**src/rtl/redmule_mx_scale_fifo.sv**
```systemverilog
// redmule_mx_scale_fifo: MX beat buffer carrying NUM_LANES x BITW payload plus a
// shared-exponent sideband. Arbitrary depth, occupancy count, programmable
// almost-full/almost-empty flags, optional empty-FIFO fall-through and sticky
// overflow/underflow error flags.
module redmule_mx_scale_fifo #(
    parameter int unsigned DEPTH        = 4,
    parameter int unsigned NUM_LANES    = 12,
    parameter int unsigned BITW         = 16,
    parameter int unsigned EXP_W        = 8,
    parameter int unsigned FALL_THROUGH = 0,
    parameter int unsigned AF_THRESH    = DEPTH - 1,
    parameter int unsigned AE_THRESH    = 1,
    localparam int unsigned CW          = $clog2(DEPTH + 1)
) (
    input  logic                        clk_i,
    input  logic                        rst_ni,
    input  logic                        clear_i,
    input  logic                        push_i,
    output logic                        grant_o,
    input  logic [NUM_LANES*BITW-1:0]   data_i,
    input  logic [EXP_W-1:0]            exp_i,
    input  logic                        pop_i,
    output logic                        valid_o,
    output logic [NUM_LANES*BITW-1:0]   data_o,
    output logic [EXP_W-1:0]            exp_o,
    output logic [CW-1:0]               count_o,
    output logic                        almost_full_o,
    output logic                        almost_empty_o,
    output logic                        overflow_o,
    output logic                        underflow_o
);

    localparam int unsigned DW = NUM_LANES * BITW;
    localparam int unsigned EW = EXP_W + DW;
    localparam int unsigned PW = (DEPTH > 1) ? $clog2(DEPTH) : 1;

    // Storage is never reset; only pointers and count define what is valid.
    logic [EW-1:0] mem_q [DEPTH];

    logic [PW-1:0] rd_ptr_q, rd_ptr_d;
    logic [PW-1:0] wr_ptr_q, wr_ptr_d;
    logic [CW-1:0] count_q, count_d;
    logic          ovf_q, ovf_d;
    logic          unf_q, unf_d;

    logic          full;
    logic          empty;
    logic          bypass;
    logic          push_acc;
    logic          pop_acc;
    logic          do_write;
    logic          do_read;
    logic [EW-1:0] head;

    // Pointer advance with wrap at DEPTH-1 so non-power-of-two depths work.
    function automatic logic [PW-1:0] ptr_inc(input logic [PW-1:0] p);
        return (p == PW'(DEPTH - 1)) ? '0 : p + PW'(1);
    endfunction

    // Occupancy status, head selection and handshake decode.
    always_comb begin
        full     = (count_q == CW'(DEPTH));
        empty    = (count_q == '0);
        bypass   = (FALL_THROUGH != 0) && empty;
        // Grant depends only on registered state: no ready path from pop_i.
        grant_o  = ~full;
        valid_o  = bypass ? push_i : ~empty;
        head     = bypass ? {exp_i, data_i} : mem_q[rd_ptr_q];
        push_acc = push_i & ~full;
        pop_acc  = pop_i & valid_o;
        // A bypassed beat that is popped in the same cycle is never stored.
        do_write = push_acc & ~(bypass & pop_i) & ~clear_i;
        do_read  = pop_acc & ~bypass & ~clear_i;
    end

    assign data_o         = head[DW-1:0];
    assign exp_o          = head[EW-1:DW];
    assign count_o        = count_q;
    assign almost_full_o  = (32'(count_q) >= AF_THRESH);
    assign almost_empty_o = (32'(count_q) <= AE_THRESH);
    assign overflow_o     = ovf_q;
    assign underflow_o    = unf_q;

    // Next-state for pointers, count and sticky error flags; clear has priority.
    always_comb begin
        rd_ptr_d = rd_ptr_q;
        wr_ptr_d = wr_ptr_q;
        count_d  = count_q;
        ovf_d    = ovf_q | (push_i & ~grant_o);
        unf_d    = unf_q | (pop_i & ~valid_o);

        if (do_write) begin
            wr_ptr_d = ptr_inc(wr_ptr_q);
        end
        if (do_read) begin
            rd_ptr_d = ptr_inc(rd_ptr_q);
        end

        unique case ({do_write, do_read})
            2'b10:   count_d = count_q + CW'(1);
            2'b01:   count_d = count_q - CW'(1);
            default: count_d = count_q;
        endcase

        if (clear_i) begin
            rd_ptr_d = '0;
            wr_ptr_d = '0;
            count_d  = '0;
            ovf_d    = 1'b0;
            unf_d    = 1'b0;
        end
    end

    // Control state registers.
    always_ff @(posedge clk_i or negedge rst_ni) begin
        if (!rst_ni) begin
            rd_ptr_q <= '0;
            wr_ptr_q <= '0;
            count_q  <= '0;
            ovf_q    <= 1'b0;
            unf_q    <= 1'b0;
        end else begin
            rd_ptr_q <= rd_ptr_d;
            wr_ptr_q <= wr_ptr_d;
            count_q  <= count_d;
            ovf_q    <= ovf_d;
            unf_q    <= unf_d;
        end
    end

    // Beat storage write port.
    always_ff @(posedge clk_i) begin
        if (do_write) begin
            mem_q[wr_ptr_q] <= {exp_i, data_i};
        end
    end

endmodule

```
**config.mk**
```make
export PLATFORM = asap7
export DESIGN_NAME = redmule_mx_scale_fifo
export DESIGN_NICKNAME = d
export VERILOG_FILES = /design/src/rtl/redmule_mx_scale_fifo.sv
export SDC_FILE = /design/constraint.sdc
export NUM_CORES = 1
export LEC_CHECK = 0
export ABC_AREA = 1
export BUFFER_PORTS_ARGS = -buffer_cell BUFx3_ASAP7_75t_R
export CORE_MARGIN = 1.2
export CORE_UTILIZATION = 47
export CORNER = WC
export DETAILED_ROUTE_END_ITERATION = 8
export PLACE_DENSITY = 0.66
export SYNTH_ARGS = -nofsm -noshare
export SYNTH_HDL_FRONTEND = slang
export SYNTH_SLANG_ARGS = --single-unit
```
**constraint.sdc**
```tcl
# times in ps, capacitances in fF
create_clock -name clk_i -period 565 [get_ports clk_i]
set_clock_uncertainty 10 [all_clocks]
set_input_delay 113 -clock clk_i [delete_from_list [all_inputs] [get_ports clk_i]]
set_output_delay 113 -clock clk_i [all_outputs]
set_load 0.5 [all_outputs]
```
# Yosys cells after proc, flatten, opt, wreduce, memory -nomap -nowiden

Memory sizes are Yosys's and may differ from the RTL's.
Index checks and enable logic that the tools add are counted.

Flip-flop bits (word level): 9
Memory bits (writable): 800
Input port bits: 205
Logic and storage cells: 44
Memories: 1

Add/sub/neg operators: 4
$lt $le $gt $ge: 2
Eq/ne operators: 5
Muxes and demuxes: 12
Bitwise logic cells: 11
Reductions and logical operators: 4

Memories:

| name  | words | bits a word | rd ports | clocked after memory_dff | wr ports | RTL line | text |
|---|---|---|---|---|---|---|---|
| mem_q | 4     | 200         | 1        | 0                        | 1        | 38       | `logic [EW-1:0] mem_q [DEPTH];` |

Operator list:

| kind                                                                                 | number |
|---|---|
| 2-bit 2-to-1 mux                                                                     | 6 |
| 1-bit bitwise AND                                                                    | 6 |
| 2-bit equality test (second input constant)                                          | 3 |
| 3-bit case mux with 2 select lines                                                   | 1 |
| 2-bit by 1-bit adder with 2-bit output (second input constant)                       | 2 |
| 1-bit 2-to-1 mux                                                                     | 4 |
| 2-bit nonzero test                                                                   | 2 |
| 3-bit by 1-bit adder with 3-bit output (second input constant)                       | 1 |
| 3-bit equality test (second input constant)                                          | 1 |
| 3-bit by 2-bit greater-or-equal comparator with 1-bit output (second input constant) | 1 |
| 3-bit by 1-bit <= comparator with 1-bit output (second input constant)               | 1 |
| 3-bit logical NOT                                                                    | 1 |
| 3-bit 2-to-1 mux                                                                     | 1 |
| 1-bit inverter                                                                       | 3 |
| 3-bit nonzero test                                                                   | 1 |
| 3-bit by 1-bit subtractor with 3-bit output (second input constant)                  | 1 |
| 2-bit by 1-bit equality test with 1-bit output (second input constant)               | 1 |
| 1-bit bitwise OR                                                                     | 2 |

# Depth between registers and ports, before layout

Gate-level depths: netlist (run 1).

Depth after elaboration: 7
Gate-level depth with buffers: 9
Gate-level depth less buffers: 8

# Worst setup path before layout (run 1)

OpenSTA, ideal clock, no wires.

Path type: input to register
Start: input port clear_i
End: memory mem_q[1][30] in the netlist's numbering
Setup time: 28.2 ps
Data arrival time: 434.2 ps
Required time: 526.8 ps
Path slack: 92.6 ps
Stages on the path: 8
Path through: BUFx2 NOR2x2 OAI21x1 NOR2x2 BUFx12f BUFx4f NOR2x1 AO21x2

Word-level cells in the longest chain between the ends: 4

RTL lines:

| what                                   | RTL line | text |
|---|---|---|
| from (decl)                            | 17       | `input logic clear_i,` |
| 1-bit inverter                         | 72       | `do_write = push_acc & ~(bypass & pop_i) & ~clear_i;` |
| 1-bit bitwise AND                      | 72       |  |
| 1-bit 2-to-1 mux                       | 133      | `if (do_write) begin` |
| 1-bit 2-to-1 mux (implied by the code) | 134      | `mem_q[wr_ptr_q] <= {exp_i, data_i};` |
| to (decl)                              | 38       |  |

No other way between the ends.

# Worst setup path in the final report (run 1)

Start: register rd_ptr_q[0]
End: output port data_o[172]

Word-level cells in the longest chain between the ends: 1

RTL lines:

| what                   | RTL line | text |
|---|---|---|
| from (decl)            | 40       | `logic [PW-1:0] rd_ptr_q, rd_ptr_d;` |
| from (signal assigned) | 123      | `rd_ptr_q <= rd_ptr_d;` |
| memory 4 x 200 bit     | n/a      |  |
| to (decl)              | 24       | `output logic [NUM_LANES*BITW-1:0] data_o,` |

No other way between the ends.

==> results of run 1 <==
-- through the flow --
step / hold slack [ps] / instances / setup TNS [ps] / total power [mW] / utilization (%)
final: 13.6 / 4689 / -12169 / 6.64 / 55.5
after CTS: 4.38 / 4676 / -14221 / 6.64 / 55.1
after global routing: 2.55 / 4689 / -16744 / 6.88 / 55.5
after floorplan: 70.3 / 3795 / 0 / 4.83 / -
after global placement: 73.9 / 4337 / 0 / 5.51 / 50.7
after detailed placement: 75.9 / 4337 / 0 / 5.51 / 50.7
-- per-layer routing --
| layer | share of wire, % | track usage [%] |
|---|---|---|
| M5 | 3.1 | 2.29 |
| M4 | 9.3 | 2.62 |
| M7 | 0 | 0 |
| M3 | 45 | 20.1 |
| M2 | 43 | 27.1 |
| M6 | 0 | 0 |
-- power by group --
group,leakage (nW),total (mW),internal [mW],switching [mW]
combinational,4520,2.80,1.73,1.06
clock,396,0.988,0.528,0.460
sequential,2540,2.86,2.45,0.403
-- repair_timing --
item	in CTS	in global routing
pin swaps	34	33
hold endpoints to repair	811	0
resized for setup	160	44
hold buffers	207	0
cloned	25	11
setup buffers	25	3
endpoints found under the setup margin	200	200
-- worst min-delay path, cell delays in order --
cell and delay, ps:
BUFx2 23, BUFx3 28, AO21x1 31
-- logic make-up after synthesis --
logic type | synth area share [%]
compound gates | 29.3
xor+xnor | 0.0637
buf+inv | 5.70
flops | 47.0
other cells | 0.00868
simple gates | 18.0
-- synthesized netlist by cell type --
master	n
NOR2x2	5
OAI22x1	1
XOR2x2	2
NAND3x1	3
INVx1	14
AO21x1	1231
BUFx12f	7
OA21x2	2
AOI21x1	2
NAND2x1	214
AND2x2	2
BUFx4f	31
DFFASRHQNx1	9
OAI21x1	6
AND3x1	2
BUFx6f	25
AO21x2	375
TIEHIx1	1
DFFHQNx1	800
BUFx3	48
AO32x1	1
NOR2x1	803
BUFx2	203
-- final timing paths --
path                       slack (ps)             to  cells after the start   startpoint
hold / removal                     14   mem_q[2][48]                      3   data_i[48]
setup / recovery                  -81    data_o[172]                      7  rd_ptr_q[0]
setup reg to reg                   54  mem_q[1][153]                      6   count_o[2]
max in group asynchronous         482    rd_ptr_q[0]                      4       rst_ni
min in group asynchronous          26     count_o[2]                      4       rst_ni
hold reg to reg                    92     overflow_o                      2   overflow_o
-- flip-flops by register name, indices dropped and copies added (netlist names) --
name and flops:
wr_ptr_q 2, underflow_o 1, rd_ptr_q 2, count_o 3
overflow_o 1, mem_q 800
-- layout make-up --
cell class / count / area (um2)
clock buffer: 76 / 18.4
clock inverter: 6 / 0.758
fill: 5407 / 471
inverter: 14 / 0.860
multi-input combinational: 2649 / 238
sequential: 809 / 237
tap: 301 / 8.78
tie: 9 / 0.394
timing repair buffer: 824 / 82.9
timing repair inverter: 1 / 0.146
==> metrics.md, run 1 <==
| Metric | Value |
|---|---|
| Area after DPL | `536 um2` |
| Vias in the first global route | `31200` |
| Wl on M2 | `4880 um` |
| IO Pins | `414` |
| Fraction of layout cells with a size suffix above 1 | `29.5%` |
| Post-route DRC | `0` |
| CP top delay family | `buffers and inverters` |
| GR Util All Layers | `10.6%` |
| Final instance area | `587 um2` |
| Hold Crit Class | `in -> reg` |
| Wire per inst | `2.43 um` |
| Clock transition at path regs | `28 ps` |
| Die height | `35.1 um` |
| DR iter-0 viols | `713` |
| Slowest stage delay, CP | `92 ps` |
| CP Buf/Inv Count | `4` |
| CP most frequent cell | `AO21x1` |
| VDD IR-drop max | `6.40 mV` |
| Sequential area share after synthesis | `47.0%` |
| Final WS setup | `-81.1 ps` |
| Fin crit share | `114%` |
| DP HPWL | `7100 um` |
| Worst Path Max Fanout | `27` |
| Port-buffer cells | `413` |
| Core Region | `0.00106 mm2` |
| DRT antenna net count | `0` |
| CTS root buffer | `BUFx8` |
| RD Place Congestion | `0.541` |
| Setup violators final | `200` |
| CTS sink count | `809` |
| Fin. Hold Viols | `0` |
| Final min period | `646 ps` |
| Initial DRT Pass Iterations | `4` |
| Most frequent cells in the layout | `AO21x1 (1231), NOR2x1 (803), DFFHQNx1 (800)` |
| Commonest non-fill, non-tap cell in the layout | `AO21x1` |
| Die X | `35.1 um` |
| Routed vias | `34800` |
| Static Leak | `7460 nW` |
| Pin count of the biggest net entering global routing | `76` |
| CTS tree | `done` |
| GRT Residual Overflow | `0` |
| Max-slew headroom | `45.3%` |
| First-pass GRT wire length | `17100 um` |
| Crit-path cells | `BUFx10 > BUFx12f > BUFx16f > AO21x1 > AO21x1 > NAND2x1 > BUFx3` |
| Max-slew violations | `0` |
| Initial Utilization | `47.6%` |
| Fmax | `1550 MHz` |
| Pre-CTS setup slack | `49.5 ps` |
| RSZ-0062 raised after global routing | `yes` |
| Synthesized area per cell | `0.133 um2` |
| Final wirelength | `11400 um` |
| Mapped Area | `504 um2` |
| CP required | `442 ps` |
| Least-Margin Pin Slew | `175 ps` |
| Critical path data arrival time | `523 ps` |
| Startpoint types | `flop` |
| Cts bufs inserted | `46` |
| Status | `finished, violations left` |
| Diode count | `0` |
| Crit end category | `output port` |
| Max-Cap Viols | `0` |
| M3 WL post-DR | `5110 um` |
| Top cell type's share of synthesized area | `46.3%` |
| Clk Latency, worst-skew pair | `147 ps` |
| Synth top area cells | `DFFHQNx1 (46%), AO21x1 (21%), NOR2x1 (14%), AO21x2 (7.6%), NAND2x1 (3.7%)` |
| Cell accounting for the most synthesized area | `DFFHQNx1` |
| Yosys reg bits | `809` |
| Floorplan row count | `120` |
| Failing checks | `negative setup slack` |
| Die area | `0.00123 mm2` |
| Clk buf depth | `3` |
| CTS H-tree lvls | `2` |
| M4 WL post-DR | `1060 um` |
| Routed vias/inst | `7.42` |
| Synth Instances | `3787` |
| Pwr Density | `11300 mW/mm2` |
| Fin nets | `4559` |
| Critical path's slowest cell | `DFFASRHQNx1` |
| Yosys cell types | `23` |
| Synth warn | `1` |
| Area growth from synthesis to layout | `16.6%` |
| Critical path type | `reg -> out` |
No activity file was read; power rests on OpenSTA's default activity.
==> run 2, diff against run 1 <==
--- a/config.mk
+++ b/config.mk
@@ -12,6 +12,7 @@
 export CORNER = WC
 export DETAILED_ROUTE_END_ITERATION = 8
 export PLACE_DENSITY = 0.66
+export SKIP_LAST_GASP = 1
 export SYNTH_ARGS = -nofsm -noshare
 export SYNTH_HDL_FRONTEND = slang
 export SYNTH_SLANG_ARGS = --single-unit
==> run 2 against run 1 <==
The run still ends with negative setup slack unresolved. First-iteration DRC count is 1.3% higher. Maximum frequency is 0.33% lower. Die area stayed put.
==> metrics.md, run 2 (synthesis gave the netlist of run 1 again) <==
| Metric | Value |
|---|---|
| Critical path data arrival time | `525 ps (+2 ps)` |
| Hold Path End | `mem_q[2][48]` |
| Die height | `35.1 um (unchanged)` |
| Clk Latency, worst-skew pair | `147 ps (about the same)` |
| Most flops, register | `mem_q` |
| CTS sink count | `809 (unchanged)` |
| Fin. Hold Viols | `0 (unchanged)` |
| Failing checks | `negative setup slack` |
| Area growth from synthesis to layout | `16.3%` |
| Routed vias/inst | `7.42 (about the same)` |
| Status | `finished, violations left` |
| CP required | `442 ps (about the same)` |
| Register area | `237 um2 (unchanged)` |
| Max-Cap Viols | `0 (unchanged)` |
| Pin count of the biggest net entering global routing | `76 (unchanged)` |
| DP HPWL | `7100 um (unchanged)` |
| Clk buf depth | `3 (unchanged)` |
| Floorplan row count | `120 (unchanged)` |
| RSZ-0062 raised after global routing | `yes` |
| CTS tree | `done` |
| Post-route DRC | `0 (unchanged)` |
| Routed vias | `34800 (-0.069%)` |
| Max-slew headroom | `47.0% (+1.7 points)` |
| Net Sw Frac | `29.0% (about the same)` |
| Fill cells | `5418 (+0.20%)` |
| Setup violators final | `200 (unchanged)` |
| Footprint of the multi-input gates | `238 um2 (unchanged)` |
| GRT Residual Overflow | `0 (unchanged)` |
| Final WS setup | `-83.3 ps (-2.15 ps)` |
| Clock transition at path regs | `28 ps (about the same)` |
| Max FFs per register | `800 (unchanged)` |
| Final setup TNS | `-12428 ps (-259 ps)` |
| Die X | `35.1 um (unchanged)` |
| RD Place Congestion | `0.541 (unchanged)` |
| First-pass GRT wire length | `17100 um (about the same)` |
| Seq pwr share | `43.1% (about the same)` |
| Wire per inst | `2.43 um (-0.15%)` |
| Initial Utilization | `47.6% (unchanged)` |
| Fin nets | `4556 (-0.066%)` |
| Final std cells w/o fill | `4686 (-0.064%)` |
| Pwr Density | `11300 mW/mm2 (about the same)` |
| Wl on M2 | `4840 um (-0.88%)` |
| Reg-to-Reg Start | `count_o[2]` |
| Reg2reg end | `mem_q[1][106]` |
| Critical path type | `reg -> out` |
| M3 WL post-DR | `5110 um (about the same)` |
| CTS H-tree lvls | `2 (unchanged)` |
| DR iter-0 viols | `722 (+1.3%)` |
| Final wirelength | `11400 um (-0.21%)` |
| Logic gate share of total power | `42.0% (about the same)` |
| GR Util All Layers | `10.6% (about the same)` |
| R2R cell count | `6 (unchanged)` |
| Fraction of layout cells with a size suffix above 1 | `29.5% (-0.048 points)` |
| Initial DRT Pass Iterations | `4 (unchanged)` |
| Fmax | `1540 MHz (-0.33%)` |
| VDD IR-drop max | `6.40 mV (about the same)` |
| Layout Utilization | `55.3% (-0.12 points)` |
| Max-slew violations | `0 (unchanged)` |
| Area after DPL | `536 um2 (unchanged)` |
| Least-Margin Pin Slew | `170 ps (-5.36 ps)` |
| Clock Power Share | `14.9% (about the same)` |
| Startpoint types | `flop` |
| Hold Crit Class | `in -> reg` |
| IO Pins | `414 (unchanged)` |
| Most frequent cells in the layout | `AO21x1 (1231), NOR2x1 (803), DFFHQNx1 (800)` |
| Crit end category | `output port` |
| DRT antenna net count | `0 (unchanged)` |
| Final instance area | `586 um2 (-0.21%)` |
| Final min period | `648 ps (+2.15 ps)` |
| CTS root buffer | `BUFx8` |
| Cts bufs inserted | `46 (unchanged)` |
| Int Power | `4.70 mW (-0.14%)` |
| Static Leak | `7410 nW (-0.66%)` |
| Commonest non-fill, non-tap cell in the layout | `AO21x1` |
| Placed Instances | `4337 (unchanged)` |
| HP Start | `data_i[48]` |
| Worst R2R Setup Slack | `54 ps (about the same)` |
| Die area | `0.00123 mm2 (unchanged)` |
| Worst hold stages | `3 (unchanged)` |
| Vias in the first global route | `31200 (+0.029%)` |
| Crit path from | `rd_ptr_q[0]` |
| Port-buffer cells | `413 (unchanged)` |
| Fin crit share | `115% (+0.38 points)` |
| M4 WL post-DR | `1070 um (+0.66%)` |
| Diode count | `0 (unchanged)` |
| Core Region | `0.00106 mm2 (unchanged)` |
| Net Switching | `1.92 mW (-0.16%)` |
| Worst Path Max Fanout | `27 (unchanged)` |
[run 2: cell types whose count changed in the layout (fill, tap and decap cells not counted), sizes merged]
cell	before	now
BUF	900	897
[run 2: routing by layer]
metal  vias up  part of all wire [%]  track usage (%)
M1       13800                     -                -
M2       18900                    42             27.1
M3        1790                    45             20.1
M4         296                   9.4             2.62
M5           3                   3.1             2.28
M6           0                 0.070                0
M7           -                     0                0
[run 2: power groups by stage]
| stage | Clock [mW] | Sequential [mW] | Combinational [mW] |
|---|---|---|---|
| floorplan | 0 | 2.86 | 1.98 |
| global route | 1.04 | 2.89 | 2.94 |
| CTS | 1.00 | 2.86 | 2.78 |
| detailed placement | 0 | 2.90 | 2.61 |
| global placement | 0 | 2.90 | 2.61 |
| finish | 0.988 | 2.86 | 2.79 |
[run 2: area by class of cell]
class / instances / area share, %
Clock buffer: 76 / 3.14
Clock inverter: 6 / 0.129
Inverter: 14 / 0.147
Multi-Input combinational cell: 2649 / 40.7
Sequential cell: 809 / 40.4
Tap cell: 301 / 1.50
Tie cell: 9 / 0.0672
Timing Repair Buffer: 821 / 13.9
Timing Repair inverter: 1 / 0.0249
[run 2: what timing repair did]
item | in CTS | in global routing
pin swaps | 13 | 19
hold buffers | 207 | 0
gates cloned | 25 | 9
setup endpoints to repair | 200 | 200
resized for setup | 155 | 28
hold endpoints to repair | 811 | 0
setup buffers | 25 | 3
[run 2: worst max path at each step]
stage,endpoint,depth (start not counted)
2_1_floorplan,mem_q[1][30],8
3_3_place_gp,data_o[106],6
3_5_place_dp,data_o[27],6
4_1_cts,data_o[33],8
5_1_grt,data_o[19],7
6_report,data_o[172],7
[run 2: per-stage QoR]
step	hold slack [ps]	worst slack (ps)	power (mW)
6_report	13.6	-83.3	6.63
5_1_grt	2.55	-95.0	6.87
4_1_cts	4.38	-78.8	6.64
3_5_place_dp	75.9	49.5	5.51
3_3_place_gp	73.9	52.3	5.51
2_1_floorplan	70.3	92.6	4.83
[run 2: worst max-delay path, stage by stage (launching register included)]
cell and delay (ps):
DFFASRHQNx1 92, BUFx10 55, BUFx12f 39, BUFx16f 37, AO21x1 43, AO21x1 35
NAND2x1 25, BUFx3 30
==> run 3, diff against run 2 <==
--- a/config.mk
+++ b/config.mk
@@ -7,12 +7,13 @@
 export LEC_CHECK = 0
 export ABC_AREA = 1
 export BUFFER_PORTS_ARGS = -buffer_cell BUFx3_ASAP7_75t_R
-export CORE_MARGIN = 1.2
-export CORE_UTILIZATION = 47
+export CORE_MARGIN = 1
+export CORE_UTILIZATION = 59
 export CORNER = WC
 export DETAILED_ROUTE_END_ITERATION = 8
-export PLACE_DENSITY = 0.66
+export PLACE_DENSITY = 0.8
 export SKIP_LAST_GASP = 1
 export SYNTH_ARGS = -nofsm -noshare
 export SYNTH_HDL_FRONTEND = slang
 export SYNTH_SLANG_ARGS = --single-unit
+export TNS_END_PERCENT = 100
==> run 3 against run 2 <==
The flow still finishes with violations (negative setup slack). Non-clock buffer count is 53 lower. Cell count is 2.0% lower. Setup slack better by 7.5 ps. Hold slack worse by 3.1 ps. Sequential cell count stayed put. Largest power group unchanged.
==> metrics.md, run 3 (synthesis gave the netlist of run 1 again) <==
| Metric | Value |
|---|---|
| Fin crit share | `113% (-1.3 points)` |
| Static Leak | `7080 nW (-4.4%)` |
| Post-route DRC | `0 (unchanged)` |
| DP HPWL | `6720 um (-5.3%)` |
| GR Util All Layers | `12.7% (+2.1 points)` |
| CTS root buffer | `BUFx8` |
| DRT antenna net count | `0 (unchanged)` |
| Clk Latency, worst-skew pair | `139 ps (-8 ps)` |
| Final min period | `641 ps (-7.47 ps)` |
| Critical path type | `reg -> out` |
| Fin. Hold Viols | `0 (unchanged)` |
| Diode count | `0 (unchanged)` |
| Critical path data arrival time | `518 ps (-7 ps)` |
| CP top delay family | `buffers and inverters` |
| Wire per inst | `2.31 um (-5.1%)` |
| Final wirelength | `10600 um (-6.9%)` |
| Area growth from synthesis to layout | `14.1%` |
| Clock transition at path regs | `24 ps (-4 ps)` |
| Footprint of the multi-input gates | `238 um2 (unchanged)` |
| Final Power | `6.54 mW (-1.4%)` |
| Status | `finished, violations left` |
| Clk buf depth | `3 (unchanged)` |
| RSZ-0062 raised after global routing | `yes` |
| CP required | `442 ps (about the same)` |
| Fill cells | `4206 (-22%)` |
| GRT Residual Overflow | `0 (unchanged)` |
| Initial Utilization | `59.8% (+12 points)` |
| Final WS setup | `-75.8 ps (+7.47 ps)` |
| Critical path's slowest cell | `DFFASRHQNx1` |
| Fmax | `1560 MHz (+1.2%)` |
| Setup violators final | `200 (unchanged)` |
| Cts bufs inserted | `44 (-4.3%)` |
| Most frequent cells in the layout | `AO21x1 (1231), NOR2x1 (803), DFFHQNx1 (800)` |
| Crit-path cells | `BUFx6f > BUFx10 > AO21x1 > AO21x1 > NAND2x1 > BUFx3` |
| Failing checks | `negative setup slack` |
| Pin count of the biggest net entering global routing | `85 (+12%)` |
| Register area | `237 um2 (unchanged)` |
| IO Pins | `414 (unchanged)` |
| Least-Margin Pin Slew | `214 ps (+44.5 ps)` |
| Fraction of layout cells with a size suffix above 1 | `28.5% (-0.96 points)` |
| Worst R2R Setup Slack | `33 ps (-20 ps)` |
| Initial DRT Pass Iterations | `4 (unchanged)` |
| Max-slew violations | `0 (unchanged)` |
| DR iter-0 viols | `798 (+11%)` |
| Floorplan row count | `107 (-11%)` |
| Worst Path Max Fanout | `61 (+130%)` |
| Die X | `31.2 um (-11%)` |
| Most flops, register | `mem_q` |
| Max FFs per register | `800 (unchanged)` |
| Pwr Density | `11400 mW/mm2 (+0.53%)` |
| Routed vias | `34600 (-0.56%)` |
| Area after DPL | `533 um2 (-0.72%)` |
| Min Hold Slack | `10.5 ps (-3.10 ps)` |
| Crit end category | `output port` |
| Startpoint types | `flop` |
| CP most frequent cell | `AO21x1` |
| Port-buffer cells | `413 (unchanged)` |
| Max-Cap Viols | `0 (unchanged)` |
| Routed vias/inst | `7.53 (+1.4%)` |
| Vias in the first global route | `31900 (+2.3%)` |
| Fin nets | `4500 (-1.2%)` |
| Slowest stage delay, CP | `92 ps (about the same)` |
| RD Place Congestion | `0.555 (+2.7%)` |
| Hold Crit Class | `in -> async` |
| Final instance area | `574 um2 (-1.9%)` |
| CTS sink count | `809 (unchanged)` |
| Commonest non-fill, non-tap cell in the layout | `AO21x1` |
| Core Region | `842 um2 (-20%)` |
| CP Buf/Inv Count | `3 (-1)` |
| First-pass GRT wire length | `16400 um (-4.0%)` |
| Die height | `31.2 um (-11%)` |
| CTS H-tree lvls | `2 (unchanged)` |
| Die area | `975 um2 (-21%)` |
| CTS tree | `done` |
| VDD IR-drop max | `3.69 mV (-42%)` |
| Max-slew headroom | `33.1% (-14 points)` |
## run 3: cell count changes in the layout (fill, tap and decap cells not counted), moves of 4 or more
cell / delta
BUFx16f: -4
BUFx4: +4
BUFx6f: -12
BUFx2: -28
BUFx3: -4
BUFx12f: -20
## run 3: final timing paths
kind                               start             to  cells past startpoint
max                          rd_ptr_q[1]    data_o[150]                      6
min                               rst_ni    underflow_o                      3
max reg2reg                   count_o[2]  mem_q[3][199]                      6
min reg2reg                mem_q[3][141]  mem_q[3][141]                      2
max in group asynchronous         rst_ni    rd_ptr_q[1]                      3
min in group clk_i            data_i[64]   mem_q[3][64]                      3
## run 3: per-layer routing
metal  vias to the layer above  wire length (um)  GRT usage (%)
M7                           -                 0              0
M6                           0                 0              0
M5                           0               344           2.54
M4                         305              1260           3.22
M3                        2096              4980           25.4
M2                       18500              4010           30.9
M1                       13700                 -              -
## run 3: final cells by class
cell class | instances | share of cell area, %
clock buffers | 67 | 2.97
flip-flops and latches | 809 | 41.2
tie cells | 9 | 0.0685
multi-input cells | 2649 | 41.5
well taps | 268 | 1.36
clock inverters | 10 | 0.145
repair buffers | 768 | 12.7
inverters | 14 | 0.122
## run 3: worst min-delay path: stages
cell	delay, ps
BUFx2	19
BUFx3	22
BUFx2	49
## run 3: through the flow
step	instances	setup slack (ps)	utilization, %	setup TNS [ps]
after floorplan	3795	92.6	-	0
final	4594	-75.8	68.2	-12352
after global routing	4594	-94.9	68.2	-16962
after CTS	4587	-73.5	68.0	-12441
after detailed placement	4280	37.7	63.2	0
after global placement	4280	43.9	63.2	0
## run 3: report_power, final
| part | internal [mW] | switching (mW) |
|---|---|---|
| Sequential | 2.45 | 0.409 |
| Combinational | 1.68 | 1.05 |
| Clock | 0.497 | 0.450 |
## run 3: repair_timing
item	4_1_cts	5_1_grt
pin swaps	1	0
cloned	19	4
resized for setup	109	18
hold buffers	204	0
setup endpoints to repair	200	200
endpoints found under the hold margin	786	0
setup buffers	7	3
